`src/rtl/if_fetch_unit.sv`:
```
// ---------------------------------------------------------------------------
// if_fetch_unit
//   Instruction-fetch stage producer. Drives an SRAM-like instruction bus
//   (req / addr_ok / data_ok) and presents one instruction at a time to the
//   IF/ID segment register. Exactly one instruction is in progress at any
//   moment (requested, in flight, or held), so the instruction that is in
//   progress when ID reports a taken branch is by construction its delay slot.
//
//   Optional feature macro: IF_ADEL_CHECK_EN
//     When defined, a misaligned fetch PC suppresses the bus request and
//     presents a nop tagged with the address-error bit instead.
//
// Ports
//   clk, reset              clock (posedge), asynchronous active-high reset
//   stall                   IF/ID not accepting this cycle
//   refresh, flush_pc       pipeline flush and restart target
//   redirect, redirect_pc   taken branch/jump from ID (1-cycle pulse)
//   inst_req, inst_addr     bus request / word-aligned address
//   inst_addr_ok            request accepted
//   inst_data_ok, inst_rdata read data return
//   if_valid, if_pc,
//   if_inst, if_ex          instruction presented to IF/ID
// ---------------------------------------------------------------------------
module if_fetch_unit #(
  parameter logic [31:0] RESET_PC = 32'hBFC0_0000,
  parameter int          NUM_EX   = 16,
  parameter int          ADEL_BIT = 0
) (
  input  logic              clk,
  input  logic              reset,
  input  logic              stall,
  input  logic              refresh,
  input  logic [31:0]       flush_pc,
  input  logic              redirect,
  input  logic [31:0]       redirect_pc,
  output logic              inst_req,
  output logic [31:0]       inst_addr,
  input  logic              inst_addr_ok,
  input  logic              inst_data_ok,
  input  logic [31:0]       inst_rdata,
  output logic              if_valid,
  output logic [31:0]       if_pc,
  output logic [31:0]       if_inst,
  output logic [NUM_EX-1:0] if_ex
);

  typedef enum logic [1:0] {
    S_REQ  = 2'd0,
    S_RESP = 2'd1,
    S_HOLD = 2'd2,
    S_DROP = 2'd3
  } state_t;

  state_t      state_q, state_d;
  logic [31:0] fetch_pc_q, fetch_pc_d;
  logic [31:0] hold_inst_q, hold_inst_d;
  logic        redir_pend_q, redir_pend_d;
  logic [31:0] redir_tgt_q, redir_tgt_d;

  logic        adel;
  logic        adel_present;
  logic        deliver;

`ifdef IF_ADEL_CHECK_EN
  assign adel = (fetch_pc_q[1:0] != 2'b00);
`else
  assign adel = 1'b0;
`endif

  // ---- output decode (bus data passes straight through, no added latency)
  always_comb begin
    inst_req     = 1'b0;
    if_valid     = 1'b0;
    if_inst      = 32'h0;
    adel_present = 1'b0;
    if (!reset) begin
      inst_req = (state_q == S_REQ) && !adel;
      if (!refresh) begin
        unique case (state_q)
          S_REQ: begin
            // A misaligned PC is reported as a nop carrying the error flag.
            if_valid     = adel;
            adel_present = adel;
          end
          S_RESP: begin
            if_valid = inst_data_ok;
            if_inst  = inst_data_ok ? inst_rdata : 32'h0;
          end
          S_HOLD: begin
            if_valid = 1'b1;
            if_inst  = hold_inst_q;
          end
          default: ;
        endcase
      end
    end
  end

  assign inst_addr = {fetch_pc_q[31:2], 2'b00};
  assign if_pc     = fetch_pc_q;
  assign if_ex     = NUM_EX'(adel_present) << ADEL_BIT;
  assign deliver   = if_valid && !stall;

  // ---- next-state
  always_comb begin
    state_d      = state_q;
    fetch_pc_d   = fetch_pc_q;
    hold_inst_d  = hold_inst_q;
    redir_pend_d = redir_pend_q;
    redir_tgt_d  = redir_tgt_q;
    if (refresh) begin
      // Flush beats stall and redirect. Anything already accepted by the bus
      // must be drained through DROP so its data is not mistaken for the
      // restart target's instruction.
      fetch_pc_d   = flush_pc;
      redir_pend_d = 1'b0;
      unique case (state_q)
        S_REQ:   state_d = (inst_req && inst_addr_ok) ? S_DROP : S_REQ;
        S_RESP:  state_d = inst_data_ok ? S_REQ : S_DROP;
        S_HOLD:  state_d = S_REQ;
        S_DROP:  state_d = inst_data_ok ? S_REQ : S_DROP;
        default: state_d = S_REQ;
      endcase
    end else begin
      unique case (state_q)
        S_REQ: begin
          if (!adel && inst_addr_ok) state_d = S_RESP;
        end
        S_RESP: begin
          if (inst_data_ok) begin
            if (stall) begin
              hold_inst_d = inst_rdata;
              state_d     = S_HOLD;
            end else begin
              state_d = S_REQ;
            end
          end
        end
        S_HOLD: begin
          if (!stall) state_d = S_REQ;
        end
        S_DROP: begin
          if (inst_data_ok) state_d = S_REQ;
        end
        default: state_d = S_REQ;
      endcase

      if (deliver) begin
        // Same-cycle redirect wins over an older pending target.
        fetch_pc_d   = redirect     ? redirect_pc :
                       redir_pend_q ? redir_tgt_q : fetch_pc_q + 32'd4;
        redir_pend_d = 1'b0;
      end else if (redirect) begin
        // The in-progress instruction is the delay slot; remember the target.
        redir_pend_d = 1'b1;
        redir_tgt_d  = redirect_pc;
      end
    end
  end

  // ---- state registers
  always_ff @(posedge clk or posedge reset) begin
    if (reset) begin
      state_q      <= S_REQ;
      fetch_pc_q   <= RESET_PC;
      hold_inst_q  <= 32'h0;
      redir_pend_q <= 1'b0;
    end else begin
      state_q      <= state_d;
      fetch_pc_q   <= fetch_pc_d;
      hold_inst_q  <= hold_inst_d;
      redir_pend_q <= redir_pend_d;
    end
  end

  // Target is only meaningful while redir_pend_q is set.
  always_ff @(posedge clk) begin
    redir_tgt_q <= redir_tgt_d;
  end

endmodule

```
`config.mk`:
```
export PLATFORM = ihp-sg13g2
export DESIGN_NAME = if_fetch_unit
export DESIGN_NICKNAME = d
export VERILOG_FILES = /design/src/rtl/if_fetch_unit.sv
export SDC_FILE = /design/constraint.sdc
export NUM_CORES = 1
export LEC_CHECK = 0
export BUFFER_PORTS_ARGS = -buffer_cell sg13g2_buf_2
export CAP_MARGIN = 30
export CELL_PAD_IN_SITES_DETAIL_PLACEMENT = 0
export CELL_PAD_IN_SITES_GLOBAL_PLACEMENT = 1
export CORE_MARGIN = 20
export CORE_UTILIZATION = 44
export DETAILED_ROUTE_END_ITERATION = 12
export PLACE_DENSITY_LB_ADDON = 0.1
export REMOVE_ABC_BUFFERS = 1
export SLEW_MARGIN = 20
export SYNTH_ARGS = -nofsm -noshare
export SYNTH_HDL_FRONTEND = slang
export SYNTH_SLANG_ARGS = --single-unit
export TNS_END_PERCENT = 100
```
`constraint.sdc`:
```
create_clock -name clk -period 6.6 [get_ports clk]
set_clock_uncertainty 0.15 [all_clocks]
set_input_delay 1.32 -clock clk [delete_from_list [all_inputs] [get_ports clk]]
set_output_delay 1.32 -clock clk [all_outputs]
set_load 0.1 [all_outputs]
```
# --- Word level (Yosys, flattened, before mapping) ---
# Index checks and enable logic that the tools add are counted.
totals:
  reg_bits: 99
  latchBits: 0
  mem_bits_ro: 0
  wordCells: 50
  memories: 0
  mem_bits_rw: 0
op_classes:
  magnitude_cmp: 0
  shifts: 0
  n_mux: 25
  n_eq_ne: 7
  div_mod_pow: 0
  n_addsub: 1
  multipliers: 0
  reduce_logical: 10
  bitwise_logic: 2
op_table:
  columns: ["op", "n"]
  rows:
  - ["32-bit two-way mux", 7]
  - ["32-bit case mux with 2 select lines", 1]
  - ["32-bit by 3-bit adder with 32-bit output (second input constant)", 1]
  - ["2-bit two-way mux", 8]
  - ["3-bit inequality test (second input constant)", 4]
  - ["2-bit case mux with 4 select lines", 1]
  - ["4-bit AND reduction", 2]
  - ["1-bit two-way mux", 6]
  - ["2-bit case mux with 3 select lines", 1]
  - ["2-bit equality test (second input constant)", 2]
  - ["3-bit AND reduction", 1]
  - ["3-bit nonzero test", 1]
  - ["2-bit by 1-bit equality test with 1-bit output (second input constant)", 1]
  - ["1-bit logical AND", 2]
  - ["2-bit logical NOT", 1]
  - ["1-bit NOT", 2]
  - ["1-bit case mux with 2 select lines", 1]
  - ["2-bit nonzero test", 1]
  - ["2-bit OR reduction", 1]
  - ["1-bit logical NOT", 1]

# --- Longest topological paths before layout ---
# Gate-level depths: netlist (run 1).
logic_depth:
  ltp_word: 7
  ltp_mapped: 10

# --- Worst setup path before layout (run 1) ---
# Ideal clock, no wire load.
synth_timing:
  path_kind: "input to output"
  from: "input reset"
  to: "output if_inst[10]"
  required_time_ns: 5.130
  setup_slack_ns: 1.621
  arrival_time_ns: 3.509
  cell_stages: 4
  cell_sequence: "inv_1 nand2_1 buf_1 nor2_1"
synth_via:
  elab_chain_len: 1
synth_lines:
  columns: ["item", "line", "rtl"]
  rows:
  - ["start: declaration", "30", "input logic reset,"]
  - ["32-bit two-way mux", "76", "if (!reset) begin"]
  - ["end: declaration", "43", "output logic [31:0] if_inst,"]
# Every way passes these cells.

# --- Final worst setup path (run 1) ---
layout_timing:
  from: "input inst_data_ok"
  to: "output if_inst[20]"
layout_via:
  elab_chain_len: 4
layout_lines:
  columns: ["item", "line", "rtl"]
  rows:
  - ["start: declaration", "39", "input logic inst_data_ok,"]
  - ["32-bit two-way mux", "87", "if_inst = inst_data_ok ? inst_rdata : 32'h0;"]
  - ["32-bit case mux with 2 select lines", "79", "unique case (state_q)"]
  - ["32-bit two-way mux", "78", "if (!refresh) begin"]
  - ["32-bit two-way mux", "76", null]
# Every way passes these cells.

==> results of run 1 <==
-- worst min path at each step --
stage	endpoint	slack (ps)	cells after the start
detailed placement	hold_inst_q[2]	160	1
global placement	redir_tgt_q[6]	160	1
global route	redir_tgt_q[20]	180	1
floorplan	if_pc[29]	150	2
finish	redir_tgt_q[16]	170	1
CTS	redir_tgt_q[20]	170	1
-- state kept, by name, indices dropped and copies added (netlist names) --
| name | count |
|---|---|
| hold_inst_q | 32 |
| if_pc | 32 |
| redir_pend_q | 1 |
| redir_tgt_q | 32 |
| state_q | 2 |
-- metal layers --
metal | up-vias | wire (µm)
Metal1 | 2880 | -
Metal2 | 2609 | 13500
Metal3 | 120 | 13400
Metal4 | 0 | 533
Metal5 | - | 0
-- synthesized netlist by cell type, drive strengths merged (11+ instances only) --
master / number
buf: 101
dfrbpq: 99
mux2: 66
nor2: 59
a22oi: 50
o21ai: 44
inv: 36
nand2: 31
a221oi: 28
a21oi: 25
nor3: 23
nand3: 14
nand2b: 13
nand4: 13
nor4: 12
a21o: 11
nor2b: 11
-- metrics by stage --
| step | cells | instance area, µm² |
|---|---|---|
| final | 919 | 13400 |
| after global routing | 919 | 13400 |
| after CTS | 919 | 13400 |
| after detailed placement | 889 | 12600 |
| after global placement | 889 | 12600 |
| after floorplan | 619 | 10300 |
-- final cells by class --
type | instances | area, µm² | share of cell area
Clock buffer | 17 | 749 | 0.0560
Clock inverter | 13 | 70.8 | 0.00528
Inverter | 36 | 198 | 0.0148
Multi-Input combinational cell | 434 | 4840 | 0.362
Sequential cell | 99 | 4850 | 0.362
Tie cell | 50 | 363 | 0.0271
Timing Repair Buffer | 270 | 2320 | 0.173
-- kinds of logic (layout without fill, tap and decap cells) --
kind of cell           count (synthesis)  in the layout  share of synthesized area
XOR/XNOR                               4              4                    0.00541
flip-flops                            99             99                      0.452
buffers and inverters                137            336                     0.0963
other                                  2             50                    0.00135
AO/OA/AOI/OAI                        158            158                      0.160
multiplexers                          66             66                      0.112
AND/OR/NAND/NOR                      206            206                      0.174
-- power groups by stage --
stage | clock network (W) | logic [W] | registers (W)
floorplan | 0 | 0.000325 | 0.00123
CTS | 0.000567 | 0.000625 | 0.00110
global placement | 0 | 0.000616 | 0.00110
detailed placement | 0 | 0.000620 | 0.00110
global route | 0.000592 | 0.000660 | 0.00111
finish | 0.000558 | 0.000624 | 0.00110
-- worst max-delay path, stage by stage --
cell and delay, ps:
buf_2 70, inv_1 60, nor3_1 240, buf_1 200, buf_1 180, buf_1 200
a22oi_1 110, nor2_1 80, buf_2 240
==> metrics.md, run 1 <==
| Metric | Value |
|---|---|
| Status | `complete, but fails checks` |
| Violated checks | `max-fanout violations` |
| Yosys warnings | `1` |
| First-pass DRT Iterations | `5` |
| Avg Inst Size Synth | `between 15 and 20 µm²` |
| Core area | `approximately 0.024 mm²` |
| Nets | `roughly 1000` |
| Final worst path period share | `0.632` |
| Sum Neg Setup Slack | `0 ps` |
| Clk sinks | `99` |
| Number of CTS-inserted buffers | `17` |
| Initial antenna violation count | `0` |
| Synth unique cells | `34` |
| Sw power | `~0.0007 W` |
| Max Slew Vio Count | `0` |
| Commonest non-fill, non-tap cell in the layout | `buf_2` |
| Reg2reg path depth | `7` |
| Leak | `711 nW` |
| Width of the die | `between 150 and 200 µm` |
| GRT Total Usage | `0.0936` |
| DRC violations left | `0` |
| Register bit total from synthesis | `99` |
| Core Util, Final | `0.568` |
| Routed WL | `27.4 mm` |
| Post-cts sizing count | `0` |
| Fraction of layout cells with a size suffix above 1 | `0.239` |
| Clk slew on worst S/H paths | `around 30 ps` |
| Internal Power | `about 0.0016 W` |
| Grt Metal3 use | `0.161` |
| Max_cap viols | `0` |
| # Taps | `0` |
| Reg2reg setup slack | `between 4000 and 5000 ps` |
| Achievable clock frequency | `~0.24 GHz` |
| Min-Delay Path Class | `reg -> reg` |
| Slew @ Worst Pin | `~460 ps` |
| Final Hold Slack | `between 150 and 200 ps` |
| Via density | `~6` |
| Final Setup Violations | `0` |
| First-pass GRT wire length | `around 41 mm` |
| Hold Path Origin | `redir_tgt_q[16]` |
| FILL cells | `about 1300` |
| # H-tree levels | `4` |
| Initial Utilization | `0.455` |
| Switch share | `0.310` |
| Total power | `between 0.002 and 0.0025 W` |
| Die Area | `roughly 0.039 mm²` |
| Reg-to-reg critical path endpoint | `hold_inst_q[11]` |
| Die Y | `a little under 200 µm` |
| Setup crit end | `if_inst[20]` |
| Req. time, crit path | `5130 ps` |
| Slew margin rel. | `0.816` |
| Critical Path Source Type | `input port` |
| Clock network power share | `0.245` |
| Syn Inst Count | `approximately 670` |
| Post-route ant nets | `0` |
| Clock latency on the worst-skew pair | `~300 ps` |
| Critical Path AT | `2700 ps` |
| Grt ovf | `0` |
| Clock Tree Root | `buf_8` |
| Largest net degree at the start of global routing | `17` |
| Pre-CTS setup slack | `2450 ps` |
| # hold bufs at CTS | `0` |
| Ys flop type | `dfrbpq_1` |
| I/O Pins | `roughly 220` |
| Max-fanout violation count | `1` |
| Worst setup margin | `around 2400 ps` |
| Part of the power in registers | `0.482` |
| Combinational share of power | `0.274` |
| CTS tree | `built` |
| Final hold violations | `0` |
| Maximum vdd ir drop | `1690 µV` |
| Final min period | `about 4200 ps` |
| PwrDens | `between 150 and 200 mW/mm²` |
| Crit-path max FO | `8` |
| GRT Max-Usage Layer | `Metal2` |
| Vias in the first global route | `about 5900` |
| Top cells by area, synth | `dfrbpq_1 (45%), mux2_1 (11%), buf_1 (5.8%), a22oi_1 (5.1%), nor2_1 (3.9%)` |
| GR Util Metal4 | `0.000803` |
| Critical path origin | `inst_data_ok` |
| RSZ-0062 raised after global routing | `no` |
| Post CTS Setup Buffer Count | `0` |
| DP Wirelength | `~22 mm` |
| Area growth, synth to finish | `24.7%` |
| Yosys top cell area share | `0.452` |
| Post-synth top area cell | `dfrbpq_1` |
| Initial DRC Count | `around 240` |
| # rows | `40` |
| Most frequent cells in the layout | `buf_2 (198), dfrbpq_1 (99), buf_1 (72), mux2_1 (66), nor2_1 (58)` |
| WS Path Type | `in -> out` |
| Area of the mapped netlist | `around 0.011 mm²` |
| Crit end category | `primary output` |
| Port Buffer Count | `between 150 and 200` |
| Seq/Total Area, Yosys | `0.452` |
| Gp weighted congestion | `~0.63` |
| Via count | `between 5000 and 6000` |
| RR Startpoint | `state_q[0]` |
| Clock Path Buffers | `2` |
| Metal2 Resource Use GR | `0.218` |
| Ant diodes | `0` |
| Routed len/inst | `29.8 µm` |
Power figures use the tool's default switching activity.
==> run 2, diff against run 1 <==
--- a/config.mk
+++ b/config.mk
@@ -10,7 +10,7 @@
 export CELL_PAD_IN_SITES_DETAIL_PLACEMENT = 0
 export CELL_PAD_IN_SITES_GLOBAL_PLACEMENT = 1
 export CORE_MARGIN = 20
-export CORE_UTILIZATION = 44
+export CORE_UTILIZATION = 40
 export DETAILED_ROUTE_END_ITERATION = 12
 export PLACE_DENSITY_LB_ADDON = 0.1
 export REMOVE_ABC_BUFFERS = 1
==> constraint.sdc (replaced) <==
create_clock -name clk -period 4.1 [get_ports clk]
set_clock_uncertainty 0.15 [all_clocks]
set_input_delay 0.82 -clock clk [delete_from_list [all_inputs] [get_ports clk]]
set_output_delay 0.82 -clock clk [all_outputs]
set_load 0.1 [all_outputs]
==> run 2 against run 1 <==
- the flow still finishes with violations (max-fanout violations)
- first-iteration DRC count up 2.9%
- sequential share of layout area stayed put
- clock power rose by 61%
- final area is the same
- cell count did not move
- critical path depth down 1
- power rose by 61%
- routed wire length is 0.35% higher
==> metrics.md, run 2 (synthesis results as in run 1) <==
| Metric | Value |
|---|---|
| Clock latency on the worst-skew pair | `roughly 300 ps` |
| Area growth, synth to finish | `24.7%` |
| Crit end category | `primary output` |
| Placed instance count | `889` |
| Post CTS Setup Buffer Count | `0` |
| Non-Filler Instances | `919` |
| Nets | `1011` |
| Die Y | `204 µm` |
| Final min period | `roughly 3000 ps` |
| Violated checks | `max-fanout violations` |
| Initial Utilization | `0.413` |
| CTS tree | `built` |
| # Taps | `0` |
| Most frequent cells in the layout | `buf_2 (198), dfrbpq_1 (99), buf_1 (72), mux2_1 (66), nor2_1 (58)` |
| Achievable clock frequency | `between 0.3 and 0.4 GHz` |
| First-pass GRT wire length | `just over 40 mm` |
| DRC violations left | `0` |
| Clk slew on worst S/H paths | `about 30 ps` |
| Routed len/inst | `roughly 30 µm` |
| I/O Pins | `about 220` |
| Crit-path max FO | `8` |
| PwrDens | `between 200 and 300 mW/mm²` |
| Clk sinks | `about 100` |
| CP max stage delay | `around 240 ps` |
| DP Wirelength | `between 20 and 25 mm` |
| Port Buffer Count | `~200` |
| Die Area | `0.0416 mm²` |
| Grt ovf | `0` |
| Slew @ Worst Pin | `just over 400 ps` |
| RSZ-0062 raised after global routing | `no` |
| Maximum vdd ir drop | `about 1800 µV` |
| Min-Delay Path Class | `reg -> reg` |
| Initial DRC Count | `roughly 250` |
| Clock Path Buffers | `2` |
| # hold bufs at CTS | `0` |
| Ant diodes | `0` |
| Core area | `between 0.02 and 0.03 mm²` |
| Final hold violations | `0` |
| Post-cts sizing count | `0` |
| Reg2reg path depth | `8` |
| Max_cap viols | `0` |
| Final Setup Violations | `0` |
| # rows | `42` |
| Via count | `around 5500` |
| Width of the die | `slightly above 200 µm` |
| Worst path slowest cell | `buf_2` |
| # H-tree levels | `4` |
| Req. time, crit path | `approximately 3100 ps` |
| Core Util, Final | `0.515` |
| Routed WL | `27.5 mm` |
| Worst Hold Path Cells | `1` |
| Commonest non-fill, non-tap cell in the layout | `buf_2` |
| First-pass DRT Iterations | `4` |
| GRT Total Usage | `0.0864` |
| Post-route ant nets | `0` |
| Final worst path period share | `0.726` |
| Critical Path AT | `2010 ps` |
| Critical Path Source Type | `input port` |
| WS Path Type | `in -> out` |
| Fraction of layout cells with a size suffix above 1 | `0.239` |
| Number of CTS-inserted buffers | `17` |
| Leak | `866 nW` |
| Worst path cell trace | `buf_2 -> inv_1 -> nor3_1 -> buf_1 -> buf_1 -> a22oi_1 -> nor2_1 -> buf_2` |
| Max-fanout violation count | `1` |
| Largest net degree at the start of global routing | `17` |
| Vias in the first global route | `approximately 6000` |
| Max Slew Vio Count | `0` |
| Clock Tree Root | `buf_8` |
| Gp weighted congestion | `between 0.5 and 0.6` |
| Slew margin rel. | `0.834` |
| Via density | `~6` |
| Initial antenna violation count | `0` |
| Status | `complete, but fails checks` |
run 2: cell counts in the layout (fill, tap and decap cells not counted):
Identical to the previous run, type by type.
run 2: layout make-up:
type                       count  area [µm²]
clock buffer                  17         749
clock inverter                13        70.8
fill                        1510       12600
inverter                      36         198
multi-input combinational    434        4840
sequential                    99        4850
tie                           50         363
timing repair buffer         270        2320
run 2: worst paths after layout:
path | startpoint | to | slack (ps)
max | inst_data_ok | if_inst[15] | 1120
min reg2reg | redir_tgt_q[13] | redir_tgt_q[13] | 170
max reg2reg | state_q[0] | redir_tgt_q[9] | 1990
min | redir_tgt_q[13] | redir_tgt_q[13] | 170
min in group asynchronous | reset | hold_inst_q[5] | 820
max in group asynchronous | reset | if_pc[1] | 2070
run 2: metal layers:
metal	track usage	wire length, µm	vias up
Metal5	0	0	-
Metal2	0.205	14000	2569
Metal4	0.00127	536	0
Metal3	0.146	13000	99
Metal1	-	-	2871
run 2: worst max-delay path: cells and delay by family:
kind / cells / cell delay, ps
AO/OA/AOI/OAI: 1 / 130
buffers and inverters: 5 / 770
AND/OR/NAND/NOR: 2 / 290
run 2: per-stage QoR:
step                instance area [µm²]  setup slack [ps]  hold slack, ps  total power [W]  TNS (ps)
finish                            13400              1120             167          0.00366         0
global route                      13400              1000             173          0.00380         0
CTS                               13400              1130             170          0.00369         0
detailed placement                12600              1130             160          0.00278         0
global placement                  12600              1210             159          0.00276         0
floorplan                         10300              -670             148          0.00251    -19710
run 2: report_power, final:
part           switching, W  internal [W]
clock network      0.000302      0.000594
registers          0.000114       0.00165
logic              0.000714      0.000286
total               0.00113       0.00253
==> run 3, diff against run 2 <==
--- a/config.mk
+++ b/config.mk
@@ -5,12 +5,13 @@
 export SDC_FILE = /design/constraint.sdc
 export NUM_CORES = 1
 export LEC_CHECK = 0
+export ABC_AREA = 1
 export BUFFER_PORTS_ARGS = -buffer_cell sg13g2_buf_2
 export CAP_MARGIN = 30
 export CELL_PAD_IN_SITES_DETAIL_PLACEMENT = 0
 export CELL_PAD_IN_SITES_GLOBAL_PLACEMENT = 1
 export CORE_MARGIN = 20
-export CORE_UTILIZATION = 40
+export CORE_UTILIZATION = 35
 export DETAILED_ROUTE_END_ITERATION = 12
 export PLACE_DENSITY_LB_ADDON = 0.1
 export REMOVE_ABC_BUFFERS = 1
==> constraint.sdc (replaced) <==
create_clock -name clk -period 2.6 [get_ports clk]
set_clock_uncertainty 0.15 [all_clocks]
set_input_delay 0.52 -clock clk [delete_from_list [all_inputs] [get_ports clk]]
set_output_delay 0.52 -clock clk [all_outputs]
set_load 0.1 [all_outputs]
==> run 3 against run 2 <==
- the flow still finishes with violations (max-fanout violations)
- synthesized area shrank 5.0%
- utilization shrank 1.1 points
- critical endpoint is now if_pc[28]
- largest power group unchanged
- global-route usage shrank 0.38 points
- die area grew 6.8%
- power grew 62%
==> metrics.md, run 3 <==
| Metric | Value |
|---|---|
| Final worst path period share | `0.918` |
| Critical path's top delay family | `simple AND/OR/NAND/NOR gates` |
| Most frequent cells in the layout | `buf_2 (170), nand2_1 (119), dfrbpq_1 (99), a21oi_1 (72), buf_1 (68)` |
| Final hold violations | `0` |
| Nets | `between 1000 and 1500` |
| Clk sinks | `between 90 and 100` |
| Placed instance count | `900` |
| Max-fanout violation count | `1` |
| First-pass GRT wire length | `~41 mm` |
| Max Slew Vio Count | `0` |
| Post-cts sizing count | `0` |
| Via density | `between 5 and 6` |
| Crit end category | `flip-flop` |
| Slew @ Worst Pin | `388 ps` |
| Routed WL | `roughly 28 mm` |
| # H-tree levels | `4` |
| Top cells by area, synth | `dfrbpq_1 (48%), mux2_1 (9.4%), nand2_1 (8.5%), a21oi_1 (6.4%), buf_1 (6.3%)` |
| Status | `complete, but fails checks` |
| # rows | `44` |
| Post-synth top area cell | `dfrbpq_1` |
| Worst path cell trace | `inv_1 -> nor3_2 -> nand4_1 -> buf_2 -> nor3_2 -> nand4_1 -> nor3_2 -> nand3_1 -> nor3_2 -> nand4_1 -> buf_2 -> nor2b_2 -> nand2_1 -> xnor2_1 -> nand2_1 -> nand2_1 -> nand2_1` |
| Most numerous cell in the Yosys netlist | `nand2_1` |
| Achievable clock frequency | `0.419 GHz` |
| Area of the mapped netlist | `about 0.010 mm²` |
| Clk slew on worst S/H paths | `about 30 ps` |
| Critical Path AT | `approximately 2400 ps` |
| Placed Area | `about 0.013 mm²` |
| Slew margin rel. | `0.845` |
| Worst Hold Path Cells | `2` |
| Req. time, crit path | `roughly 2600 ps` |
| Initial DRC Count | `around 190` |
| Clock network power share | `0.239` |
| First-pass DRT Iterations | `4` |
| Maximum vdd ir drop | `around 8700 µV` |
| Yosys top cell area share | `0.476` |
| Critical Path Source Type | `flip-flop` |
| Violated checks | `max-fanout violations` |
| Buf/Inv on CP | `3` |
| Grt ovf | `0` |
| Ys flop type | `dfrbpq_1` |
| Crit-path max FO | `4` |
| Largest net degree at the start of global routing | `17` |
| Commonest non-fill, non-tap cell in the layout | `buf_2` |
| Seq/Total Area, Yosys | `0.476` |
| Port Buffer Count | `198` |
| Most frequent cells after synthesis | `nand2_1 (119), dfrbpq_1 (99), buf_1 (88)` |
| Area growth, synth to finish | `40.3%` |
| Worst path slowest cell | `nor3_2` |
| DRC violations left | `0` |
| Number of CTS-inserted buffers | `17` |
| Internal Power | `roughly 0.0041 W` |
| Ant diodes | `0` |
| Reg2reg path depth | `17` |
| GRT Total Usage | `0.0826` |
| Register bit total from synthesis | `99` |
| Sw power | `roughly 0.0018 W` |
| Final min period | `between 2000 and 2500 ps` |
| Vias in the first global route | `5707` |
| Part of the power in registers | `0.463` |
| Syn Inst Count | `a little under 700` |
| I/O Pins | `approximately 220` |
| Critical Path Stages | `17` |
| Non-Filler Instances | `about 940` |
| Via count | `between 5000 and 6000` |
| Die Area | `~0.044 mm²` |
| Final Hold Slack | `between 100 and 150 ps` |
| PwrDens | `~410 mW/mm²` |
| CTS tree | `built` |
| Avg Inst Size Synth | `around 15 µm²` |
| Switch share | `0.307` |
| Gp weighted congestion | `about 0.57` |
| Core area | `approximately 0.028 mm²` |
| CP max stage delay | `about 220 ps` |
| Final Setup Violations | `0` |
| Width of the die | `about 210 µm` |
| Clock Path Buffers | `2` |
| Clock latency on the worst-skew pair | `~300 ps` |
| Synth unique cells | `27` |
| Combinational share of power | `0.298` |
| Routed len/inst | `between 20 and 30 µm` |
| # Taps | `0` |
| Clock Tree Root | `buf_8` |
| Initial antenna violation count | `0` |
| # hold bufs at CTS | `0` |
| Yosys warnings | `1` |
| Final Cell Area | `approximately 0.014 mm²` |
| Leak | `between 900 and 1000 nW` |
| Fraction of layout cells with a size suffix above 1 | `0.249` |
| Die Y | `211 µm` |
| Initial Utilization | `0.360` |
| Min-Delay Path Class | `reg -> reg` |
| WS Path Type | `reg -> reg` |
| DP Wirelength | `approximately 23 mm` |
| Post-route ant nets | `0` |
| Max_cap viols | `0` |
[run 3: changes by cell type in the layout (fill, tap and decap cells not counted), sizes merged, moves of 15 or more]
cell	delta
a21oi	+47
a22oi	-35
inv	+18
nand2	+92
nor2	-19
nor3	-15
[run 3: cell type report]
cell class	count	area, µm²
Clock buffer	17	749
Tie cell	50	363
Fill cell	1659	14000
Sequential cell	99	4850
Multi-Input combinational cell	434	4390
Inverter	54	296
Clock inverter	13	70.8
Timing Repair Buffer	274	3590
[run 3: what timing repair did]
| item | CTS | global route |
|---|---|---|
| gates cloned | 0 | 0 |
| pin swaps | 1 | 5 |
| setup buffers | 2 | 9 |
| setup endpoints to repair | 3 | 9 |
[run 3: power by group through the flow]
| stage | Sequential, W | Combinational, W | Clock, W |
|---|---|---|---|
| after floorplan | 0.00309 | 0.000862 | 0 |
| after global placement | 0.00275 | 0.00176 | 0 |
| after detailed placement | 0.00276 | 0.00176 | 0 |
| after CTS | 0.00275 | 0.00178 | 0.00144 |
| after global routing | 0.00278 | 0.00187 | 0.00149 |
| final | 0.00274 | 0.00176 | 0.00141 |
[run 3: per-stage QoR]
stage	worst slack, ps	TNS (ps)	power (W)	util
final	214	0	0.00592	0.505
after global routing	-16.5	-18.2	0.00614	0.505
after CTS	111	0	0.00597	0.502
after detailed placement	-8.77	-13.4	0.00453	0.473
after global placement	121	0	0.00451	0.473
after floorplan	-3060	-251560	0.00395	-
[run 3: worst min-delay path, cell delays in order, from the launching register on]
cell      delay (ps)
dfrbpq_1         170
nand2_1           40
o21ai_1           40
[run 3: cells by family (layout without fill, tap and decap cells)]
kind of cell | after synthesis | count (layout) | synth area share
AO/OA/AOI/OAI | 159 | 159 | 0.158
XOR/XNOR | 5 | 5 | 0.00712
buffers and inverters | 143 | 358 | 0.0925
flip-flops | 99 | 99 | 0.476
multiplexers | 53 | 53 | 0.0943
other | 2 | 50 | 0.00142
AND/OR/NAND/NOR | 217 | 217 | 0.171
[run 3: final timing paths]
check                                startpoint               to  slack (ps)
worst max-delay path                   if_pc[5]        if_pc[28]         210
worst min-delay path            redir_tgt_q[26]  redir_tgt_q[26]         140
worst max register to register         if_pc[5]        if_pc[28]         210
worst min register to register  redir_tgt_q[26]  redir_tgt_q[26]         140
max in group asynchronous                 reset         if_pc[1]         960
min in group asynchronous                 reset  hold_inst_q[16]         480
[run 3: routing by layer]
layer / GRT usage / vias up / wire length (µm)
Metal5: 0 / - / 0
Metal4: 0 / 0 / 442
Metal3: 0.143 / 82 / 13500
Metal2: 0.193 / 2480 / 13900
Metal1: - / 2791 / -
